$ cat src/rtl/acc_seq_pkg.sv
// Shared definitions for the accumulator write-side sequencer.
// Opcode and state encodings plus the fixed data width.
// Imported by the interface, the ALU and the sequencer.
package acc_seq_pkg;

  localparam int DATA_W = 4;

  typedef enum logic [2:0] {
    OP_LOAD = 3'b000,
    OP_ADD  = 3'b001,
    OP_SUB  = 3'b010,
    OP_AND  = 3'b011,
    OP_OR   = 3'b100,
    OP_XOR  = 3'b101,
    OP_MUL  = 3'b110,
    OP_NOT  = 3'b111
  } op_e;

  typedef enum logic [1:0] {
    ST_IDLE  = 2'd0,
    ST_CALC  = 2'd1,
    ST_WRITE = 2'd2
  } state_e;

endpackage

$ cat src/rtl/acc_seq_if.sv
// Request/write bundle between a requester, the accumulator and the sequencer.
// Purely wiring, no latency.
// START is only honoured by the sequencer while BUSY is low.
interface acc_seq_if;
  import acc_seq_pkg::*;

  logic              START;
  logic [2:0]        OP;
  logic [DATA_W-1:0] B;
  logic [DATA_W-1:0] ACC_IN;
  logic              BUSY;
  logic              S;
  logic [DATA_W-1:0] W_DATA;
  logic              DONE;
  logic              CARRY;

  modport master (
    output START, OP, B, ACC_IN,
    input  BUSY, S, W_DATA, DONE, CARRY
  );

  modport slave (
    input  START, OP, B, ACC_IN,
    output BUSY, S, W_DATA, DONE, CARRY
  );

endinterface

$ cat src/rtl/alu4_comb.sv
// 4-bit combinational ALU for every opcode except MUL.
// Zero latency.
// No flow control; MUL yields zero here since the sequencer computes it.
module alu4_comb
  import acc_seq_pkg::*;
(
  input  logic [2:0]        op,
  input  logic [DATA_W-1:0] a,
  input  logic [DATA_W-1:0] b,
  output logic [DATA_W-1:0] result,
  output logic              carry
);

  logic [DATA_W:0] sum;

  // Decode opcode into result and carry; logic ops and LOAD/NOT clear carry
  always_comb begin
    result = '0;
    carry  = 1'b0;
    sum    = {1'b0, a} + {1'b0, b};
    case (op)
      OP_LOAD: result = b;
      OP_ADD: begin
        result = sum[DATA_W-1:0];
        carry  = sum[DATA_W];
      end
      OP_SUB: begin
        result = a - b;
        carry  = (a < b);
      end
      OP_AND:  result = a & b;
      OP_OR:   result = a | b;
      OP_XOR:  result = a ^ b;
      OP_NOT:  result = ~a;
      default: result = '0;
    endcase
  end

endmodule

$ cat src/rtl/acc_sequencer.sv
// Sequences one accumulator write per accepted START: compute, then a single S pulse.
// S two edges after acceptance for ALU ops, five for the 4-cycle shift-add MUL.
// START is ignored while BUSY is high; there is no downstream backpressure.
module acc_sequencer
  import acc_seq_pkg::*;
(
  input logic      CLK,
  input logic      RST,
  acc_seq_if.slave bus
);

  state_e              state_q, state_d;
  logic [2:0]          op_q, op_d;
  logic [DATA_W-1:0]   b_q, b_d;
  logic [DATA_W-1:0]   a_q, a_d;
  logic [1:0]          cnt_q, cnt_d;
  logic [2*DATA_W-1:0] prod_q, prod_d;
  logic                busy_q, busy_d;
  logic                s_q, s_d;
  logic                done_q, done_d;
  logic [DATA_W-1:0]   w_data_q, w_data_d;
  logic                carry_q, carry_d;

  logic [DATA_W-1:0]   alu_res;
  logic                alu_carry;
  logic [DATA_W-1:0]   a_cur;
  logic [2*DATA_W-1:0] prod_base;
  logic [2*DATA_W-1:0] addend;

  // A is read live from the accumulator in the first CALC cycle so that a
  // back-to-back operation sees the value written by its predecessor.
  alu4_comb u_alu (
    .op     (op_q),
    .a      (bus.ACC_IN),
    .b      (b_q),
    .result (alu_res),
    .carry  (alu_carry)
  );

  // Shift-add step: iteration 0 takes A live and starts a fresh product
  always_comb begin
    a_cur     = (cnt_q == 2'd0) ? bus.ACC_IN : a_q;
    prod_base = (cnt_q == 2'd0) ? '0 : prod_q;
    addend    = b_q[cnt_q] ? ({{DATA_W{1'b0}}, a_cur} << cnt_q) : '0;
  end

  // Next-state and next-output decode
  always_comb begin
    state_d  = state_q;
    op_d     = op_q;
    b_d      = b_q;
    a_d      = a_q;
    cnt_d    = cnt_q;
    prod_d   = prod_q;
    busy_d   = busy_q;
    s_d      = 1'b0;
    done_d   = 1'b0;
    w_data_d = w_data_q;
    carry_d  = carry_q;
    case (state_q)
      ST_IDLE: begin
        if (bus.START) begin
          state_d = ST_CALC;
          busy_d  = 1'b1;
          op_d    = bus.OP;
          b_d     = bus.B;
          cnt_d   = 2'd0;
        end
      end
      ST_CALC: begin
        if (op_q == OP_MUL) begin
          a_d    = a_cur;
          prod_d = prod_base + addend;
          cnt_d  = cnt_q + 2'd1;
          if (cnt_q == 2'd3) begin
            state_d  = ST_WRITE;
            s_d      = 1'b1;
            done_d   = 1'b1;
            w_data_d = prod_d[DATA_W-1:0];
            carry_d  = |prod_d[2*DATA_W-1:DATA_W];
          end
        end else begin
          state_d  = ST_WRITE;
          s_d      = 1'b1;
          done_d   = 1'b1;
          w_data_d = alu_res;
          carry_d  = alu_carry;
        end
      end
      ST_WRITE: begin
        state_d = ST_IDLE;
        busy_d  = 1'b0;
      end
      default: begin
        state_d = ST_IDLE;
        busy_d  = 1'b0;
      end
    endcase
  end

  // All state and outputs registered; reset aborts any operation in flight
  always_ff @(posedge CLK or posedge RST) begin
    if (RST) begin
      state_q  <= ST_IDLE;
      op_q     <= '0;
      b_q      <= '0;
      a_q      <= '0;
      cnt_q    <= '0;
      prod_q   <= '0;
      busy_q   <= 1'b0;
      s_q      <= 1'b0;
      done_q   <= 1'b0;
      w_data_q <= '0;
      carry_q  <= 1'b0;
    end else begin
      state_q  <= state_d;
      op_q     <= op_d;
      b_q      <= b_d;
      a_q      <= a_d;
      cnt_q    <= cnt_d;
      prod_q   <= prod_d;
      busy_q   <= busy_d;
      s_q      <= s_d;
      done_q   <= done_d;
      w_data_q <= w_data_d;
      carry_q  <= carry_d;
    end
  end

  assign bus.BUSY   = busy_q;
  assign bus.S      = s_q;
  assign bus.DONE   = done_q;
  assign bus.W_DATA = w_data_q;
  assign bus.CARRY  = carry_q;

endmodule

$ cat src/flat_wrapper.sv
// flat-port wrapper written by rule: the top's interface ports become plain ports
module acc_sequencer_flat import acc_seq_pkg::*;
  (CLK, RST, bus_START, bus_OP, bus_B, bus_ACC_IN, bus_BUSY, bus_S, bus_W_DATA, bus_DONE, bus_CARRY);
  acc_seq_if bus_i ();
  input logic CLK;
  input logic RST;
  input wire logic [$bits(bus_i.START)-1:0] bus_START;
  input wire logic [$bits(bus_i.OP)-1:0] bus_OP;
  input wire logic [$bits(bus_i.B)-1:0] bus_B;
  input wire logic [$bits(bus_i.ACC_IN)-1:0] bus_ACC_IN;
  output wire logic [$bits(bus_i.BUSY)-1:0] bus_BUSY;
  output wire logic [$bits(bus_i.S)-1:0] bus_S;
  output wire logic [$bits(bus_i.W_DATA)-1:0] bus_W_DATA;
  output wire logic [$bits(bus_i.DONE)-1:0] bus_DONE;
  output wire logic [$bits(bus_i.CARRY)-1:0] bus_CARRY;
  assign bus_i.START = bus_START;
  assign bus_i.OP = bus_OP;
  assign bus_i.B = bus_B;
  assign bus_i.ACC_IN = bus_ACC_IN;
  assign bus_BUSY = bus_i.BUSY;
  assign bus_S = bus_i.S;
  assign bus_W_DATA = bus_i.W_DATA;
  assign bus_DONE = bus_i.DONE;
  assign bus_CARRY = bus_i.CARRY;
  acc_sequencer u_core (.CLK(CLK), .RST(RST), .bus(bus_i));
endmodule
$ cat config.mk
export PLATFORM = asap7
export DESIGN_NAME = acc_sequencer_flat
export DESIGN_NICKNAME = d
export VERILOG_FILES = /design/src/rtl/acc_seq_pkg.sv /design/src/rtl/acc_seq_if.sv /design/src/rtl/alu4_comb.sv /design/src/rtl/acc_sequencer.sv /design/src/flat_wrapper.sv
export SDC_FILE = /design/constraint.sdc
export NUM_CORES = 1
export LEC_CHECK = 0
export BUFFER_PORTS_ARGS = -buffer_cell BUFx2_ASAP7_75t_R
export CAP_MARGIN = 20
export CORE_MARGIN = 1
export CORE_UTILIZATION = 30
export CORNER = BC
export DETAILED_ROUTE_END_ITERATION = 8
export SYNTH_ARGS = -nofsm -noshare
export SYNTH_HDL_FRONTEND = slang
export SYNTH_SLANG_ARGS = --single-unit
$ cat constraint.sdc
# times in ps, capacitances in fF
create_clock -name CLK -period 350 [get_ports CLK]
set_input_delay 70 -clock CLK [delete_from_list [all_inputs] [get_ports CLK]]
set_output_delay 70 -clock CLK [all_outputs]
set_load 1 [all_outputs]
# After elaboration in Yosys (flattened, before gate mapping)
# Cells that the tools add are included.
# word_totals
romBits,0
ff_bits,30
elab_cells,69
latch_bits,0
memories,0
mem_bits_rw,0
out_inout_bits,8
# classes
shift,1
add_sub_neg,4
n_div,0
muxes,23
n_eq_ne,13
n_bitwise,5
order_cmp,2
n_reduce_logical,11
multipliers,0
# op_table
cell,n
4-bit one-hot mux with 7 select lines,1
8-bit 2-to-1 mux,2
3-bit == test (second input constant),4
4-bit 2-to-1 mux,3
2-bit 2-to-1 mux,5
2-bit AND reduction,5
8-bit adder,1
2-bit one-hot mux with 2 select lines,2
4-bit by 2-bit left shift with 8-bit output,1
1-bit 2-to-1 mux,7
3-bit by 2-bit == test with 1-bit output (second input constant),2
4-bit by 4-bit adder with 5-bit output,1
4-bit AND,1
2-bit logical NOT,2
4-bit < comparator,1
2-bit != test (second input constant),2
4-bit NOT,1
4-bit bitwise OR,1
1-bit one-hot mux with 2 select lines,2
4-bit OR reduction,1
4-bit subtractor,1
4-bit XOR,1
3-bit by 1-bit == test with 1-bit output (second input constant),1
3-bit logical NOT,1
other kinds (10),10

# Longest topological paths before layout
# Gate-level depths: netlist of run 1.
# depth
depth_word,8
depth_mapped,13
depth_no_buf,12

# Cells and area by module
# A second synthesis of run 1 with hierarchy kept.
# unflattened
cells_unflattened,287
hier_area_um2,36.742
# by_module_without_submodules
mod,n_inst,seq_area_each_um2,cells_each,area_each_um2
acc_sequencer,1,11.372,210,28.970
alu4_comb,1,0.000,77,7.771

# Worst setup path after synthesis of run 1
# OpenSTA, ideal clock, no wires.
# synth_timing
path_type,register -> register
start,register u_core.cnt_q[1]
end,"register u_core.carry_q, in the netlist u_core.bus.CARRY"
t_arrival_ps,300.5
path_stages_with_launch,14
t_required_ps,335.4
path_slack_ps,34.8
cell_sequence,DFFASRHQNx1 BUFx6f INVx2 OR4x1 OR3x1 INVx1 FAx1 OR3x1 OA22x2 OA211x2 OR3x1 AND3x1 XNOR2x2 OA21x2
# synth_between
elab_chain_cells,8
word_cells_on_any_way,14
cone_classes,add/sub: 1; eq/ne: 2; shift: 1; mux: 7; reduce/logical: 3
# synth_rtl
item,line_no,source
start: declaration,acc_sequencer.sv:16,"logic [1:0] cnt_q, cnt_d;"
start signal: assignment,acc_sequencer.sv:120,cnt_q <= cnt_d;
2-bit logical NOT,"acc_sequencer.sv:42, acc_sequencer.sv:43",
4-bit 2-to-1 mux,acc_sequencer.sv:42,a_cur = (cnt_q == 2'd0) ? bus.ACC_IN : a_q;
4-bit by 2-bit left shift with 8-bit output,acc_sequencer.sv:44,"addend = b_q[cnt_q] ? ({{DATA_W{1'b0}}, a_cur} << cnt_q) : '0;"
8-bit 2-to-1 mux,acc_sequencer.sv:44,
8-bit adder,acc_sequencer.sv:73,prod_d = prod_base + addend;
4-bit OR reduction,acc_sequencer.sv:80,carry_d = |prod_d[2*DATA_W-1:DATA_W];
1-bit 2-to-1 mux,acc_sequencer.sv:75,if (cnt_q == 2'd3) begin
1-bit 2-to-1 mux,acc_sequencer.sv:71,if (op_q == OP_MUL) begin
end signal: assignment,acc_sequencer.sv:126,carry_q <= carry_d;
end: declaration,acc_sequencer.sv:22,"logic carry_q, carry_d;"
# Several ways; a longest one is shown, not always the timed one. The select of a mux whose other input is x is not followed.
# A chain may end at the register's enable or synchronous reset.

# Final worst setup path of run 1
# Same ends and word-level chain as after synthesis.

==> results.json, run 1 <==
{
  "cts_buffers": 5,
  "synth.distinct_cells": 37,
  "route.m4.wl_um": 47,
  "layout_commonest_cell": "INVx1",
  "min_period_over_period": 0.945,
  "final_max_slew_viol_count": 0,
  "p_per_area_nw_per_um2": 22400,
  "min_to": "u_core.bus.W_DATA[2]",
  "clkSinkCount": 30,
  "whs_path_depth": 1,
  "cts_tree": "done",
  "detail-route-antenna-nets": 0,
  "ys_seq_area_frac": 0.317,
  "via_count": 2727,
  "placed_area_um2": 40.5,
  "period_minus_slack_ps": 331,
  "insertedDiodeCount": 0,
  "async_reset_ff_frac": 1.00,
  "place_ws_ps": 16.3,
  "overflow": 0,
  "whs_ps": 39.6,
  "arrival_ps": 359,
  "grt_pass1_wl_mm": 1.23,
  "place_congestion": 0.524,
  "dieArea_um2": 167,
  "clockBufferDepth": 2,
  "wl_um": 754,
  "hold_buffers": 0,
  "r2r_slack_ps": 19,
  "postCtsSetupRepairBufs": 0,
  "yosys_warnings": 1,
  "finalHoldViolCount": 0,
  "synth_area_per_cell_um2": 0.128,
  "synth_area_leaders": "DFFASRHQNx1 (32%), AO21x1 (7.6%), OA21x2 (5.4%), OR3x1 (4.6%), INVx1 (4.3%)",
  "status": "completed",
  "min_from": "u_core.bus.W_DATA[2]",
  "clk_latency_ps": 41,
  "dp.cells": 402,
  "tightest_slew_ps": 192,
  "fmax_mhz": 3020,
  "multi_input_area_um2": 21.6,
  "r2r_cells": 13,
  "skew_ps": 2.15,
  "portBuffers": 21,
  "nets": 348,
  "end_kind": "flip-flop",
  "r2r_end": "u_core.bus.CARRY",
  "fin_setup_tns_ps": 0,
  "leakage_nw": 21.9,
  "grtUsageTotal": 0.0571,
  "fillCellCount": 562,
  "cp.required_ps": 379,
  "synth_top_area_frac": 0.317,
  "final_cell_mix": "INVx1 (35), AO21x1 (31), DFFASRHQNx1 (30), TIEHIx1 (30), BUFx2 (22)",
  "layout-drive-gt1-share": 0.330,
  "start_util": 0.305,
  "grt_max_degree": 31,
  "drtIter0Drc": 81,
  "cap_violations": 0,
  "ff_latch_area_um2": 11.4,
  "drc": 0,
  "cts_root_buffer": "BUFx4",
  "timing.final.ws_setup_ps": 19.3,
  "synthCells": 281,
  "vias_per_cell": 6.65,
  "cts_htree_levels": 2,
  "ys.flop_type": "DFFASRHQNx1",
  "die_h_um": 12.9,
  "dp_hpwl_um": 565,
  "critPathMaxFanout": 19,
  "stdcell_count": 410,
  "setup_viol": 0,
  "yosys.area.top_type": "DFFASRHQNx1",
  "final_design_area_no_fill_um2": 41.5,
  "min_path_type": "reg2reg",
  "wl_m2_um": 331,
  "worstReg2RegStart": "u_core.cnt_q[1]",
  "synth-seq-cells": 30,
  "cp-startpoint": "u_core.cnt_q[1]",
  "die_width_um": 12.9,
  "grt_setup_unrepaired": "no",
  "wl_m3_um": 362,
  "worstSetupPathType": "reg2reg",
  "max_slew_margin": 0.399,
  "syn_area_um2": 35.9,
  "peakVddDrop_v": 0.00563,
  "syn2layout_area_growth_pct": 15.5,
  "clk_pin_slew_worst_paths_ps": 15,
  "num_rows": 40,
  "io_pins": 22,
  "cp-start-kind": "flip-flop",
  "routedWlPerCell_um": 1.84,
  "cts_resized": 0,
  "first_pass_iters": 4,
  "core_um2": 118,
  "first_global_vias": 2430
}
==> sequential cells by signal (all words and copies together), names as in the netlist <==
register	cells
u_core.bus.S	1
u_core.cnt_q	2
u_core.bus.W_DATA	4
u_core.op_q	3
u_core.bus.CARRY	1
u_core.b_q	4
u_core.state_q	2
u_core.prod_q	8
u_core.a_q	4
u_core.bus.BUSY	1
==> cell type report <==
cell class,instances,share of cell area
Clock buffer,8,0.0239
Timing Repair Buffer,29,0.0552
Tie cell,30,0.0316
Tap cell,80,0.0562
Inverter,36,0.0383
Sequential cell,30,0.274
Multi-Input combinational cell,197,0.521
==> through the flow <==
step	utilization	total power, mW
detailed placement	0.344	0.815
finish	0.352	0.928
CTS	0.352	0.931
global route	0.352	0.965
global placement	0.344	0.812
floorplan	-	0.739
==> report_power, final <==
part	internal, mW	total [mW]	switching (mW)
sequential	0.205	0.285	0.0803
combinational	0.276	0.526	0.250
clock	0.0697	0.117	0.0471
total	0.550	0.928	0.377
==> worst max-delay path: stages (launching register included) <==
cell and delay (ps):
DFFASRHQNx1 49, BUFx6f 23, AND2x2 18, AO211x2 23
AO22x1 23, INVx1 10, FAx1 24, OR3x1 26
OA22x2 18, OA211x2 30, OR3x1 21, AND3x1 13
XNOR2x2 21, OA21x2 15
==> how the worst max path moves through the flow <==
stage / to / slack [ps] / cells after the start
finish: u_core.bus.CARRY / 19 / 13
global route: u_core.bus.CARRY / 12 / 13
CTS: u_core.bus.CARRY / 20 / 13
detailed placement: u_core.bus.CARRY / 16 / 13
global placement: u_core.bus.CARRY / 19 / 13
floorplan: u_core.bus.CARRY / 35 / 13
==> metal layers <==
| metal | GRT usage | part of all wire |
|---|---|---|
| M7 | 0 | 0 |
| M6 | 0 | 0 |
| M5 | 0.0124 | 0.017 |
| M4 | 0.0124 | 0.062 |
| M3 | 0.110 | 0.48 |
| M2 | 0.145 | 0.44 |
==> kinds of logic after synthesis <==
group,synth area share
flip-flops,0.317
other,0.00122
AND/OR/NAND/NOR,0.216
buffers and inverters,0.0808
adder cells (fa/ha/maj),0.0357
AO/OA/AOI/OAI,0.300
XOR/XNOR,0.0491
==> synthesized netlist by cell type (4+ instances only) <==
cell,count
AND2x2,14
AND3x1,9
AO211x2,4
AO21x1,31
AO221x1,4
AO22x1,4
AOI21x1,5
BUFx2,16
DFFASRHQNx1,30
FAx1,5
INVx1,35
NAND2x1,16
NOR2x1,12
OA211x2,7
OA21x2,19
OA22x2,4
OAI21x1,5
OR2x2,6
OR3x1,19
OR4x1,4
XNOR2x2,6
XOR2x2,5
No activity file was read; power rests on OpenSTA's default activity.
==> run 2: changes to the inputs <==
--- a/config.mk
+++ b/config.mk
@@ -7,10 +7,13 @@
 export LEC_CHECK = 0
 export BUFFER_PORTS_ARGS = -buffer_cell BUFx2_ASAP7_75t_R
 export CAP_MARGIN = 20
+export CELL_PAD_IN_SITES_DETAIL_PLACEMENT = 1
+export CELL_PAD_IN_SITES_GLOBAL_PLACEMENT = 2
 export CORE_MARGIN = 1
 export CORE_UTILIZATION = 30
 export CORNER = BC
 export DETAILED_ROUTE_END_ITERATION = 8
+export PLACE_DENSITY_LB_ADDON = 0.1
 export SYNTH_ARGS = -nofsm -noshare
 export SYNTH_HDL_FRONTEND = slang
 export SYNTH_SLANG_ARGS = --single-unit
==> run 2 against run 1 <==
  * Setup slack better by 2.9 ps
  * Clock skew is 0.59 ps higher
  * Worst hold slack better by 0.52 ps
  * Fmax up 0.88%
  * Highest routed layer unchanged
  * Total power is 1.8% higher
  * Register-to-register slack gained 3 ps
==> results.json, run 2 (same netlist as run 1, synthesis figures left out) <==
{
  "skew_ps": 2.74,
  "first_global_vias": 2592,
  "cts_tree": "done",
  "cts_htree_levels": 2,
  "num_rows": 40,
  "cp.required_ps": 378,
  "cp-startpoint": "u_core.cnt_q[1]",
  "via_count": 2755,
  "syn2layout_area_growth_pct": 16.6,
  "core_um2": 118,
  "r2r_slack_ps": 22,
  "slowest_delay_ps": 54,
  "routedWlPerCell_um": 2.14,
  "clk_pin_slew_worst_paths_ps": 16,
  "r2r_cells": 12,
  "grt_use_m2": 0.166,
  "p_int_uw": 556,
  "cts_buffers": 5,
  "critPathTopFamily": "simple AND/OR/NAND/NOR gates",
  "stdcell_count": 415,
  "swShare": 0.411,
  "tightest_slew_ps": 206,
  "whs_path_depth": 1,
  "first_pass_iters": 4,
  "insertedDiodeCount": 0,
  "vias_per_cell": 6.64,
  "p_per_area_nw_per_um2": 22600,
  "finalHoldViolCount": 0,
  "crit_slowest_cell": "DFFASRHQNx1",
  "grtUsageTotal": 0.0670,
  "layout-drive-gt1-share": 0.340,
  "clockBufferDepth": 2,
  "postCtsSetupRepairBufs": 0,
  "pwr-share-seq": 0.297,
  "regMostFlops": "u_core.prod_q",
  "cts_resized": 0,
  "dp_hpwl_um": 669,
  "hold_buffers": 0,
  "leakage_nw": 22.3,
  "die_h_um": 12.9,
  "path_depth": 12,
  "grt_util_m4": 0.0191,
  "worstReg2RegStart": "u_core.cnt_q[1]",
  "status": "completed",
  "drtIter0Drc": 66,
  "dp.cells": 407,
  "portBuffers": 21,
  "worstSetupPathType": "reg2reg",
  "cp_common_cell": "OR3x1",
  "grt_max_degree": 31,
  "cap_violations": 0,
  "fin_setup_tns_ps": 0,
  "min_path_type": "reg2reg",
  "path_cells": "INVx2, OR4x1, OR3x1, INVx1, FAx1, OR3x1, OA22x2, OA211x2, OR3x1, AND3x1, XNOR2x2, OA21x2",
  "max_slew_margin": 0.357,
  "setup_viol": 0,
  "final_cell_mix": "INVx1 (35), AO21x1 (31), DFFASRHQNx1 (30), TIEHIx1 (30), BUFx2 (22)",
  "detail-route-antenna-nets": 0,
  "drc": 0,
  "wl_um": 888,
  "peakVddDrop_v": 0.00606,
  "placed_area_um2": 40.9,
  "cts_root_buffer": "BUFx4",
  "end_kind": "flip-flop",
  "gr-max-usage-layer": "M2",
  "endpoint": "u_core.bus.CARRY",
  "clkSinkCount": 30,
  "grt_pass1_wl_mm": 1.39,
  "largest_reg_flops": 8,
  "final_max_slew_viol_count": 0,
  "critPathMaxFanout": 10,
  "nets": 353,
  "r2r_end": "u_core.bus.CARRY",
  "clk_latency_ps": 42,
  "p_clk_frac": 0.127,
  "arrival_ps": 356,
  "min_period_over_period": 0.937,
  "power.share.combinational": 0.577,
  "start_util": 0.305,
  "io_pins": 22,
  "grt_setup_unrepaired": "no",
  "place_congestion": 0.553,
  "power_switching_uw": 388,
  "overflow": 0,
  "layout_commonest_cell": "INVx1",
  "final_design_area_no_fill_um2": 41.9,
  "period_minus_slack_ps": 328,
  "dieArea_um2": 167,
  "critPathBufInv": 2,
  "cp-start-kind": "flip-flop",
  "fmax_mhz": 3050,
  "grt_use_m3": 0.128,
  "fillCellCount": 726,
  "die_width_um": 12.9
}
run 2: layer usage:
layer	wire length, µm	up-vias
M1	-	1047
M2	412	1597
M3	406	96
M4	48	15
M5	19	0
M6	0	0
M7	0	-
run 2: worst min-delay path by stage:
stage	endpoint	start	slack, ps
after global placement	u_core.prod_q[0]	u_core.prod_q[0]	40
after CTS	u_core.b_q[3]	bus_B[3]	40
after global routing	u_core.b_q[3]	bus_B[3]	39
after floorplan	u_core.bus.W_DATA[2]	u_core.bus.W_DATA[2]	38
after detailed placement	u_core.bus.W_DATA[2]	u_core.bus.W_DATA[2]	40
final	u_core.bus.W_DATA[2]	u_core.bus.W_DATA[2]	40
run 2: final cells by class:
cell class | count | area [µm²] | share of cell area
multi-input cells | 197 | 21.6 | 0.516
flip-flops and latches | 30 | 11.4 | 0.272
repair buffers | 34 | 2.67 | 0.0637
well taps | 80 | 2.33 | 0.0557
inverters | 36 | 1.59 | 0.0380
tie cells | 30 | 1.31 | 0.0313
clock buffers | 8 | 0.991 | 0.0237
run 2: stage by stage:
step / utilization / hold slack [ps] / setup slack [ps] / total power [mW]
finish: 0.355 / 40.1 / 22.2 / 0.944
detailed placement: 0.347 / 40.1 / 24.5 / 0.833
global placement: 0.347 / 39.7 / 27.6 / 0.833
floorplan: - / 38.1 / 34.8 / 0.739
CTS: 0.355 / 39.9 / 21.7 / 0.953
global route: 0.355 / 39.0 / 10.5 / 0.985
run 2: power by group through the flow:
stage,sequential (mW),clock (mW),combinational [mW]
CTS,0.281,0.122,0.550
floorplan,0.258,0,0.482
detailed placement,0.284,0,0.549
global placement,0.286,0,0.548
global route,0.286,0.126,0.572
finish,0.280,0.120,0.544
==> run 3: changes to the inputs <==
--- a/config.mk
+++ b/config.mk
@@ -10,7 +10,7 @@
 export CELL_PAD_IN_SITES_DETAIL_PLACEMENT = 1
 export CELL_PAD_IN_SITES_GLOBAL_PLACEMENT = 2
 export CORE_MARGIN = 1
-export CORE_UTILIZATION = 30
+export CORE_UTILIZATION = 40
 export CORNER = BC
 export DETAILED_ROUTE_END_ITERATION = 8
 export PLACE_DENSITY_LB_ADDON = 0.1
==> run 3 against run 2 <==
  * Die area fell by 21%
  * Sequential cell count did not move
  * Clock power fell by 16%
  * Final cell count shrank 3.4%
  * Global-route usage is 0.93 points higher
  * Routed wire length fell by 9.6%
  * First-iteration DRC count grew 20%
  * Sequential share of layout area rose by 0.44 points
  * Combinational power decreased by 0.9%
  * Register-to-register slack worse by 9 ps
  * Critical endpoint unchanged
==> results.json, run 3 (same netlist as run 1, synthesis figures left out) <==
{
  "status": "completed",
  "dp.cells": 393,
  "cts_resized": 0,
  "tightest_slew_ps": 196,
  "place_ws_ps": 19.1,
  "min_path_type": "reg2reg",
  "first_global_vias": 2585,
  "cts_root_buffer": "BUFx2",
  "path_cells": "BUFx3, AND2x2, AO211x2, AO22x1, INVx1, FAx1, OR3x1, OA22x2, OA211x2, OR3x1, AND3x1, XNOR2x2, OA21x2",
  "grt_pass1_wl_mm": 1.30,
  "power.share.combinational": 0.586,
  "vias_per_cell": 6.90,
  "final_max_slew_viol_count": 0,
  "cts_htree_levels": 2,
  "worstReg2RegStart": "u_core.cnt_q[1]",
  "routedWlPerCell_um": 2.00,
  "multi_input_area_um2": 21.6,
  "total_power_uw": 920,
  "p_int_uw": 538,
  "syn2layout_area_growth_pct": 14.7,
  "min_from": "u_core.prod_q[0]",
  "dp_hpwl_um": 617,
  "wl_m2_um": 353,
  "max_slew_margin": 0.387,
  "p_per_area_nw_per_um2": 22300,
  "worstSetupPathType": "reg2reg",
  "portBuffers": 21,
  "swShare": 0.416,
  "min_to": "u_core.prod_q[0]",
  "whs_ps": 40.4,
  "period_minus_slack_ps": 337,
  "end_kind": "flip-flop",
  "postCtsSetupRepairBufs": 0,
  "layout_commonest_cell": "INVx1",
  "core_um2": 86.3,
  "route.m4.wl_um": 50,
  "p_clk_frac": 0.110,
  "via_count": 2765,
  "pwr-share-seq": 0.304,
  "hold_buffers": 0,
  "finalHoldViolCount": 0,
  "clk_pin_slew_worst_paths_ps": 23,
  "wl_um": 803,
  "num_rows": 34,
  "fmax_mhz": 2970,
  "die_width_um": 11.5,
  "first_pass_iters": 2,
  "cap_violations": 0,
  "grt_max_degree": 31,
  "largest_reg_flops": 8,
  "r2r_slack_ps": 13,
  "cts_buffers": 5,
  "regMostFlops": "u_core.prod_q",
  "grt_setup_unrepaired": "no",
  "nets": 351,
  "power_switching_uw": 383,
  "crit_slowest_cell": "DFFASRHQNx1",
  "r2r_end": "u_core.bus.CARRY",
  "cp-start-kind": "flip-flop",
  "final_cell_mix": "INVx1 (35), AO21x1 (31), DFFASRHQNx1 (30), TIEHIx1 (30), BUFx2 (27)",
  "clk_latency_ps": 38,
  "arrival_ps": 361,
  "drc": 0,
  "slowest_delay_ps": 52,
  "r2r_cells": 13,
  "fillCellCount": 605,
  "place_congestion": 0.538,
  "setup_viol": 0,
  "start_util": 0.416,
  "detail-route-antenna-nets": 0,
  "stdcell_count": 401,
  "insertedDiodeCount": 0,
  "ff_latch_area_um2": 11.4,
  "peakVddDrop_v": 0.00478,
  "grtUsageTotal": 0.0763,
  "die_h_um": 11.5,
  "timing.final.ws_setup_ps": 13.3,
  "leakage_nw": 21.9,
  "clockBufferDepth": 2,
  "min_period_over_period": 0.962,
  "whs_path_depth": 1,
  "layout-drive-gt1-share": 0.336,
  "critPathMaxFanout": 13,
  "cp.required_ps": 374,
  "wl_m3_um": 387,
  "dieArea_um2": 132,
  "cts_tree": "done",
  "drtIter0Drc": 79,
  "overflow": 0,
  "cp_common_cell": "OR3x1",
  "fin_setup_tns_ps": 0,
  "skew_ps": 3.71,
  "clkSinkCount": 30,
  "io_pins": 22
}
[run 3: cell count changes in the layout (fill, tap and decap cells not counted)]
cell   before  now
BUFx3      13   11
BUFx2      22   27
BUFx4       5    0
[run 3: final cells by class]
class | count | area share
multi-input combinational | 197 | 0.524
sequential | 30 | 0.276
timing repair buffer | 32 | 0.0605
tap | 68 | 0.0481
inverter | 36 | 0.0386
tie | 30 | 0.0319
clock buffer | 8 | 0.0205
[run 3: worst max path at each step]
stage                          from                to  cells after the start
floorplan           u_core.cnt_q[1]  u_core.bus.CARRY                     13
global placement    u_core.cnt_q[1]  u_core.bus.CARRY                     13
detailed placement  u_core.cnt_q[1]  u_core.bus.CARRY                     13
CTS                 u_core.cnt_q[1]  u_core.bus.CARRY                     13
global route        u_core.cnt_q[1]  u_core.bus.CARRY                     13
finish              u_core.cnt_q[1]  u_core.bus.CARRY                     13
[run 3: per-stage QoR]
stage	instance area (µm²)	util
final	41.2	0.478
after global routing	41.2	0.478
after CTS	41.2	0.478
after detailed placement	40.3	0.468
after global placement	40.3	0.468
after floorplan	37.2	-
[run 3: routing by layer]
layer | vias to the layer above | GRT usage | part of all wire
M1 | 1042 | - | -
M2 | 1605 | 0.191 | 0.44
M3 | 105 | 0.148 | 0.48
M4 | 13 | 0.0192 | 0.062
M5 | 0 | 0.0134 | 0.014
M6 | 0 | 0 | 0
M7 | - | 0 | 0
[run 3: worst max-delay path, delay by kind of cell, from the launching register on]
kind,cells,cell delay [ps]
AO/OA/AOI/OAI,5,111
XOR/XNOR,1,21
adder cells (fa/ha/maj),1,24
buffers and inverters,2,37
flip-flops,1,52
AND/OR/NAND/NOR,4,78
[run 3: power groups by stage]
| stage | sequential, mW | combinational (mW) | clock [mW] |
|---|---|---|---|
| floorplan | 0.258 | 0.482 | 0 |
| global placement | 0.284 | 0.536 | 0 |
| detailed placement | 0.284 | 0.539 | 0 |
| CTS | 0.280 | 0.540 | 0.103 |
| global route | 0.285 | 0.566 | 0.106 |
| finish | 0.280 | 0.539 | 0.101 |
